File: src/rtl/copiador_memoria.sv
// Block-copy initiator for BancoMemoria: reads a byte, writes it, and moves on, strictly forward.
// Optional read-back check after every write is enabled with the COPIADOR_VERIFICA_EN macro.
module copiador_memoria #(
  parameter int LARGURA_DADO = 8,
  parameter int LARGURA_END  = 8
) (
  input  logic                    clock,
  input  logic                    reset,
  input  logic                    inicia,
  input  logic [LARGURA_END-1:0]  origem,
  input  logic [LARGURA_END-1:0]  destino,
  input  logic [LARGURA_END-1:0]  quantidade,
  output logic                    ocupado,
  output logic                    concluido,
  output logic                    erro,
  output logic                    EscreveMemoria,
  output logic                    LeMemoria,
  output logic [LARGURA_END-1:0]  Endereco,
  output logic [LARGURA_DADO-1:0] DadoSalvo,
  input  logic [LARGURA_DADO-1:0] DadoCarregado
);

  typedef enum logic [2:0] {
    OCIOSO,
    LE,
    ESCREVE,
`ifdef COPIADOR_VERIFICA_EN
    VERIFICA,
`endif
    FIM
  } estado_t;

  localparam logic [LARGURA_END-1:0] UM   = 1;
  localparam logic [LARGURA_END-1:0] ZERO = '0;

  estado_t                estado;
  logic [LARGURA_END-1:0] ptrO;
  logic [LARGURA_END-1:0] ptrD;
  logic [LARGURA_END-1:0] restante;

  // DadoSalvo doubles as the byte buffer: it is loaded in LE and held until the next LE.
  always_ff @(posedge clock) begin
    if (reset) begin
      estado         <= OCIOSO;
      ocupado        <= 1'b0;
      concluido      <= 1'b0;
      EscreveMemoria <= 1'b0;
      LeMemoria      <= 1'b0;
      Endereco       <= '0;
      DadoSalvo      <= '0;
    end else begin
      concluido <= 1'b0;
      case (estado)
        OCIOSO: begin
          if (inicia) begin
            if (quantidade != ZERO) begin
              ptrO      <= origem;
              ptrD      <= destino;
              restante  <= quantidade;
              estado    <= LE;
              ocupado   <= 1'b1;
              LeMemoria <= 1'b1;
              Endereco  <= origem;
            end else begin
              estado    <= FIM;
              concluido <= 1'b1;
            end
          end
        end
        LE: begin
          DadoSalvo      <= DadoCarregado;
          ptrO           <= ptrO + UM;
          estado         <= ESCREVE;
          LeMemoria      <= 1'b0;
          EscreveMemoria <= 1'b1;
          Endereco       <= ptrD;
        end
        ESCREVE: begin
          restante       <= restante - UM;
          EscreveMemoria <= 1'b0;
`ifdef COPIADOR_VERIFICA_EN
          estado    <= VERIFICA;
          LeMemoria <= 1'b1;
`else
          ptrD <= ptrD + UM;
          // Decision uses the count before this byte's decrement.
          if (restante > UM) begin
            estado    <= LE;
            LeMemoria <= 1'b1;
            Endereco  <= ptrO;
          end else begin
            estado    <= FIM;
            ocupado   <= 1'b0;
            concluido <= 1'b1;
          end
`endif
        end
`ifdef COPIADOR_VERIFICA_EN
        VERIFICA: begin
          ptrD      <= ptrD + UM;
          LeMemoria <= 1'b0;
          if (restante != ZERO) begin
            estado    <= LE;
            LeMemoria <= 1'b1;
            Endereco  <= ptrO;
          end else begin
            estado    <= FIM;
            ocupado   <= 1'b0;
            concluido <= 1'b1;
          end
        end
`endif
        FIM: estado <= OCIOSO;
        default: estado <= OCIOSO;
      endcase
    end
  end

`ifdef COPIADOR_VERIFICA_EN
  // Sticky mismatch flag; cleared by reset or by any accepted start.
  always_ff @(posedge clock) begin
    if (reset) begin
      erro <= 1'b0;
    end else if (estado == OCIOSO && inicia) begin
      erro <= 1'b0;
    end else if (estado == VERIFICA && DadoCarregado != DadoSalvo) begin
      erro <= 1'b1;
    end
  end
`else
  assign erro = 1'b0;
`endif

endmodule

File: config.mk
export PLATFORM = asap7
export DESIGN_NAME = copiador_memoria
export DESIGN_NICKNAME = d
export VERILOG_FILES = /design/src/rtl/copiador_memoria.sv
export SDC_FILE = /design/constraint.sdc
export NUM_CORES = 1
export LEC_CHECK = 0
export BUFFER_PORTS_ARGS = -buffer_cell BUFx4_ASAP7_75t_R
export CORE_UTILIZATION = 45
export CORNER = TC
export CTS_CLUSTER_DIAMETER = 40
export DETAILED_ROUTE_END_ITERATION = 8
export GPL_TIMING_DRIVEN = 0
export PLACE_DENSITY = 0.68
export RECOVER_POWER = 50
export SLEW_MARGIN = 20
export SYNTH_ARGS = -nofsm -noshare
export SYNTH_HDL_FRONTEND = slang
export SYNTH_SLANG_ARGS = --single-unit
File: constraint.sdc
# times in ps, capacitances in fF
create_clock -name clock -period 760 [get_ports clock]
set_clock_uncertainty 15 [all_clocks]
set_input_delay 38 -clock clock [delete_from_list [all_inputs] [get_ports clock]]
set_output_delay 38 -clock clock [all_outputs]
set_load 10 [all_outputs]
==> results.env, run 1 <==
DESIGN_POWER_TOTAL_W=0.000204
GLOBAL_ROUTE_WIRE_LENGTH_BEFORE_REPAIR_UM=1400
FINALSETUPVIOLATIONS=0
DIE_AREA_UM2=127
ACHIEVABLE-FREQUENCY_GHz=3.42
BOUNDARY_PINS=56
PERIOD_SHARE_PCT=38.5
ANTENNA_LEFT=0
SLEW_VIOLATIONS=0
YOSYSTOPAREACELLSHARE_PCT=34.7
YS_WARN_COUNT=1
TRACK_USAGE_PCT=8.62
DIE_W_UM=11.3
STARTING_DENSITY_OF_THE_CORE_PCT=45.6
M3_LENGTH_UM=416
POSTSYNTHCELLCOUNT=310
WL_M4_UM=62
FINAL.MIN_CLOCK_PERIOD_PS=292
TIMING.CRITICAL_PATH.FANOUT_MAX=7
SYNTH-MAIN-FF-CELL='DFFHQNx1'
TOTALNEGATIVESETUPSLACK_PS=0
SYNTH_AREA_PER_CELL_UM2=0.125
ROUTEDLENGTHM2_UM=330
NETLIST_TOP_CELLS_COUNT='46 x DFFHQNx1, 30 x INVx1, 28 x OA211x2, 27 x NAND2x1, 25 x OR3x1'
VIA_COUNT_OF_THE_FIRST_GLOBAL_ROUTING_PASS=3059
YOSYSSEQAREASHARE_PCT=34.7
REG2REG_SLACK_PS=468
NETLIST_TOP_CELLS_AREA='DFFHQNx1 35%, OA211x2 8.5%, NAND2x1 6.1%'
WORST-ENDPOINT-ARRIVAL_PS=319
POWERDENSITY_mW_PER_MM2=4310
IR_DROP_uV=1040
GLOBAL_ROUTE.OVERFLOW_TOTAL=0
NORMALIZED_MAX_SLEW_MARGIN_PCT=76.5
SYNTHARSTFLOPSHARE_PCT=0
CTS.REPORTEDPATHS.CLKPINSLEW_PS=45
YOSYS.CELL_COUNT.TOP_TYPE='DFFHQNx1'
TRITONCTS='done'
SYN-CELL-AREA_UM2=38.6
ROUTED_WIRELENGTH_UM=851
POST_ROUTE_CELLS_DRIVE_ABOVE_1_SHARE_PCT=41.6
REPORT.FINAL.HOLD_VIOL_COUNT=0
CLOCK_TREE.HTREE_LEVEL_COUNT=2
ROUTEDWLPERCELL_UM=1.86
WORSTSKEWPAIRLATENCY_PS=58
PLACEMENT.IO_BUFFERS=54
DR_TOTAL_VIAS=3133
FINALWEIGHTEDCONGESTION=0.534
FP.COREAREA_UM2=84.8
WORSTPATHREQUIRED_PS=786
YOSYS.AREA.TOP_TYPE='DFFHQNx1'
CLOCK_TREE.ROOT_CELL='BUFx2'
SLEW_WORST_PIN_PS=75.3
HOLD_PATH.CLASS='input pin to flip-flop'
CORE.ROWCOUNT=34
GRT_MAX_DEGREE=15
SETUP.WORST_PATH.START_CLASS='flip-flop'
OUTCOME='finished clean'
DPL.HPWL_UM=641
POST_SYNTHESIS_SEQUENTIAL_ELEMENT_COUNT=46
MULTI_INPUT_GATE_AREA_UM2=21.7
MAXIMUM_CLOCK_INSERTION_BUFFER_COUNT=2
SYN_TO_FINAL_GROWTH_PCT=22.7
FILLERS=492
DRTITER0DRC=89
CTS.SINK_COUNT=46
CTS_INSERTED_BUFFERS=5
WORSTSETUPENDPOINTTYPE='flip-flop'
GRT_SETUP_UNREPAIRED='no'
CAP_VIOL_MAX_COUNT=0
DR.PASS1.ITERS=4
SYNTHDISTINCTLIBCELLS=33
MAPPEDNETLISTNETS=345
DIE-HEIGHT_UM=11.3
ROUTED_VIA_DENSITY=6.86
POST-ROUTE-DRC-COUNT=0
LEAKAGE_nW=40.5
AREA.SEQUENTIAL_UM2=13.4
NNETSFINAL=423
NUMBER_OF_INSERTED_DIODES=0
CRIT_PATH_CLASS='flip-flop to flip-flop'
kinds of logic after synthesis:
family	after synthesis	share of synthesized area, %
simple gates	99	23.5
flops	46	34.7
buf+inv	54	8.91
compound gates	110	32.7
other cells	1	0.113
critical path: stages, from the launching register on:
cell and delay, ps:
DFFHQNx1 84, OR5x1 62, OR5x1 50, OA21x2 24, AO21x1 26, AOI22x1 15
power breakdown:
group          internal (W)  switching (W)  total [W]  leakage, nW
Sequential        0.0000884      0.0000132   0.000102         10.4
Combinational     0.0000302      0.0000359  0.0000661         29.3
Clock             0.0000124      0.0000244  0.0000368        0.742
through the flow:
stage / instance area, µm² / cells / setup WS (ps) / utilization (%) / hold slack, ps
floorplan: 38.6 / 310 / 492 / - / 28.5
global placement: 46.1 / 432 / 477 / 54.4 / 40.6
detailed placement: 46.1 / 432 / 477 / 54.4 / 40.4
CTS: 48.0 / 456 / 470 / 56.6 / 1.50
global route: 47.4 / 457 / 461 / 55.9 / 0.491
finish: 47.4 / 457 / 468 / 55.9 / 2.18
routing by layer:
metal  vias to the layer above  GRT usage, %  part of all wire [%]
M1                        1269             -                     -
M2                        1675          19.4                    39
M3                         149          17.3                    49
M4                          40          2.45                   7.3
M5                           0          2.82                   4.8
M6                           0             0                     0
M7                           -             0                     0
state kept, by name, indices dropped and copies added, names as in the netlist:
register,flops
DadoSalvo,8
Endereco,8
ptrD,8
ptrO,8
restante,8
estado,2
EscreveMemoria,1
LeMemoria,1
concluido,1
ocupado,1
worst paths after layout:
path | end | depth (start not counted) | startpoint
max | ptrO[7] | 5 | ptrO[1]
min | ptrD[2] | 4 | destino[2]
max reg2reg | ptrO[7] | 5 | ptrO[1]
min reg2reg | restante[3] | 1 | restante[3]
cell type report:
| cell class | instances | share of cell area, % |
|---|---|---|
| multi-input cells | 209 | 45.8 |
| flip-flops and latches | 46 | 28.3 |
| repair buffers | 71 | 13.0 |
| well taps | 68 | 4.18 |
| plain buffers | 21 | 4.03 |
| inverters | 33 | 3.11 |
| clock buffers | 7 | 1.26 |
| clock inverters | 1 | 0.215 |
| tie cells | 1 | 0.0923 |
cells in the final DEF, fill, tap and decap left out, drive strengths merged, types with 2 or more instances in the layout:
master and instances:
AND2 11, OAI21 5, OA21 17, NAND2 28, DFFHQN 46, AND3 12, OA211 28, AO32 3
AOI21 15, AO21 20, OR5 4, OAI22 10, AO22 3, OR3 26, AOI22 7, INV 34
BUF 99, NOR2 5, OR4 10, AND4 2
what timing repair did:
action                                  4_1_cts  5_1_grt
setup buffers                                 0        0
hold buffers                                 16        1
gates resized for setup                       0        0
endpoints found under the hold margin        19        1
endpoints found under the setup margin        0        0
No activity file was read; power rests on OpenSTA's default activity.
==> run 2: changes to the inputs <==
clock period = 287 ps   (was 760 ps; I/O delays follow)
==> run 2 against run 1 <==
  * Hold slack better by 0.58 ps
  * Die area unchanged
  * Design area up 8.4%
==> results.env, run 2 (same netlist as run 1, synthesis figures left out) <==
CELLS_TRAVERSED_ALONG_THE_WORST_TIMING_PATH='OR5x1 > OR5x1 > OA21x2 > AO21x1 > AOI22x1'  # unchanged
COMB_POWER_SHARE_PCT=35.0  # was 32.3%
CAP_VIOL_MAX_COUNT=0  # unchanged
POWERDENSITY_mW_PER_MM2=11000  # was 4310 mW/mm²
HOLD_PATH.CLASS='input pin to flip-flop'  # unchanged
SLEW_WORST_PIN_PS=77.7  # was 75.3 ps
ACHIEVABLE-FREQUENCY_GHz=3.52  # was 3.42 GHz
ANTENNA_LEFT=0  # unchanged
DIE-HEIGHT_UM=11.3  # unchanged
STARTING_DENSITY_OF_THE_CORE_PCT=45.6  # unchanged
DR.PASS1.ITERS=2  # was 4
WORSTSETUPENDPOINTTYPE='flip-flop'  # unchanged
CTS.SINK_COUNT=46  # unchanged
FINALSETUPVIOLATIONS=0  # unchanged
FINALWEIGHTEDCONGESTION=0.534  # unchanged
POST_ROUTE_CELLS_DRIVE_ABOVE_1_SHARE_PCT=49.4  # was 41.6%
FP.COREAREA_UM2=84.8  # unchanged
MAXIMUM_CLOCK_INSERTION_BUFFER_COUNT=2  # unchanged
CRITICAL_PATH.TOP_DELAY_FAMILY='simple AND/OR/NAND/NOR gates'  # unchanged
SYN_TO_FINAL_GROWTH_PCT=33.0  # was 22.7%
NUMBER_OF_INSERTED_DIODES=0  # unchanged
DRTITER0DRC=76  # was 89
NORMALIZED_MAX_SLEW_MARGIN_PCT=75.7  # was 76.5%
CORE.ROWCOUNT=34  # unchanged
VIA_COUNT_OF_THE_FIRST_GLOBAL_ROUTING_PASS=3283  # was 3059
WORST-ENDPOINT-ARRIVAL_PS=311  # was 319 ps
WL_M4_UM=67  # was 62 µm
CTS_INSERTED_BUFFERS=5  # unchanged
ROUTEDWLPERCELL_UM=1.78  # was 1.86 µm
PERIOD_SHARE_PCT=99.0  # was 38.5%
GLOBAL_ROUTE.OVERFLOW_TOTAL=0  # unchanged
WORSTSKEWPAIRLATENCY_PS=58  # about the same
ROUTED_VIA_DENSITY=6.74  # was 6.86
IR_DROP_uV=2830  # was 1040 µV
GRT_MAX_DEGREE=15  # unchanged
ROUTEDLENGTHM2_UM=348  # was 330 µm
CLOCK_TREE.HTREE_LEVEL_COUNT=2  # unchanged
GRT_SETUP_UNREPAIRED='yes'  # was no
ROUTED_WIRELENGTH_UM=904  # was 851 µm
POWER_SWITCHING_SHARE_PCT=35.8  # was 36.0%
GLOBAL_ROUTE_WIRE_LENGTH_BEFORE_REPAIR_UM=1470  # was 1400 µm
REPORT.FINAL.HOLD_VIOL_COUNT=0  # unchanged
DIE_AREA_UM2=127  # unchanged
FINAL.MIN_CLOCK_PERIOD_PS=284  # was 292 ps
CP_SLOWEST_STAGE_DELAY_PS=74  # was 84 ps
SLEW_VIOLATIONS=0  # unchanged
MOST_FREQUENT_STANDARD_CELL_IN_THE_LAYOUT_EXCLUDING_FILL_AND_TAP_CELLS='BUFx2'  # unchanged
DIE_W_UM=11.3  # unchanged
TRACK_USAGE_PCT=9.04  # was 8.62%
CTS.REPORTEDPATHS.CLKPINSLEW_PS=47  # was 45 ps
PATH_COMMON_CELL='OR5x1'  # unchanged
LEAKAGE_nW=44.6  # was 40.5 nW
OUTCOME='finished clean'  # unchanged
HOLDPATHSTAGES=4  # unchanged
PLACEMENT.SETUP.WORST_SLACK_PS=6.77  # was 477 ps
DPL.HPWL_UM=641  # unchanged
M3_LENGTH_UM=452  # was 416 µm
NETSWITCHINGPOWER_W=0.000201  # was 0.0000735 W
WORSTPATHREQUIRED_PS=314  # was 786 ps
CRIT_PATH_CLASS='flip-flop to flip-flop'  # unchanged
CLOCK_TREE.ROOT_CELL='BUFx2'  # unchanged
POWER.INTERNAL_W=0.000362  # was 0.000131 W
FINAL_CELL_MIX='103 x BUFx2, 44 x DFFHQNx1, 34 x BUFx4'  # was 57 x BUFx2, 46 x DFFHQNx1, 34 x BUFx4
CRITICAL_PATH.SLOWEST_CELL='DFFHQNx1'  # unchanged
WORST_R2R_PATH_DEPTH=5  # unchanged
POST-ROUTE-DRC-COUNT=0  # unchanged
TRITONCTS='done'  # unchanged
SHARE_CLK_OF_TOTAL_POWER_PCT=17.6  # was 18.0%
TIMING.CRITICAL_PATH.FANOUT_MAX=5  # was 7
PLACEMENT.IO_BUFFERS=54  # unchanged
FINALCOREUTILIZATION_PCT=60.6  # was 55.9%
SEQPWRFRAC_PCT=47.5  # was 49.7%
TIMING.CRITICAL_PATH.BUF_INV=0  # unchanged
FINAL.HOLD.WORST_SLACK_PS=2.76  # was 2.18 ps
CP_NUM_CELLS=5  # unchanged
NNETSFINAL=475  # was 423
DR_TOTAL_VIAS=3430  # was 3133
SETUP.WORST_PATH.START_CLASS='flip-flop'  # unchanged
BOUNDARY_PINS=56  # unchanged
WORST_SLACK_PS=2.98  # was 468 ps
## run 2: layer usage
metal | up-vias | part of all wire (%) | GRT usage (%)
M1 | 1373 | - | -
M2 | 1823 | 38 | 20.4
M3 | 193 | 50 | 18.6
M4 | 41 | 7.4 | 2.29
M5 | 0 | 3.9 | 2.55
M6 | 0 | 0 | 0
M7 | - | 0 | 0
## run 2: worst paths after layout
kind	start	end	slack [ps]
setup / recovery	ptrO[3]	ptrO[7]	3
hold / removal	destino[1]	ptrD[1]	3
setup reg to reg	ptrO[3]	ptrO[7]	3
hold reg to reg	restante[3]	restante[3]	38
## run 2: timing repair
item,CTS,global route
setup endpoints to repair,1,3
setup buffers,1,4
hold buffers,62,2
hold endpoints to repair,40,2
resized for setup,1,1
pin swaps,0,2
## run 2: metrics by stage
stage	area [µm²]	cells	total power, W	TNS [ps]
after floorplan	38.6	310	0.000408	0
after global placement	46.1	432	0.000452	0
after detailed placement	46.1	432	0.000453	0
after CTS	51.4	503	0.000563	0
after global routing	51.4	509	0.000579	-1.65
final	51.4	509	0.000563	0
## run 2: worst min-delay path: stages
cell    delay (ps)
BUFx2           15
BUFx4           24
AO21x1          20
AO32x1          24
## run 2: final cells by class
class	instances	area, µm²
timing repair buffer	123	10.0
sequential	46	13.4
multi-input combinational	209	21.7
clock inverter	1	0.102
tap	68	1.98
buffer	21	1.95
fill	477	33.4
tie	1	0.0437
inverter	33	1.49
clock buffer	7	0.598
## run 2: power by group through the flow
stage               Sequential [W]  Combinational, W  Clock (W)
floorplan                 0.000271          0.000137          0
global placement          0.000277          0.000175          0
detailed placement        0.000277          0.000176          0
CTS                       0.000267          0.000196  0.0000992
global route              0.000270          0.000205   0.000104
finish                    0.000267          0.000197  0.0000989
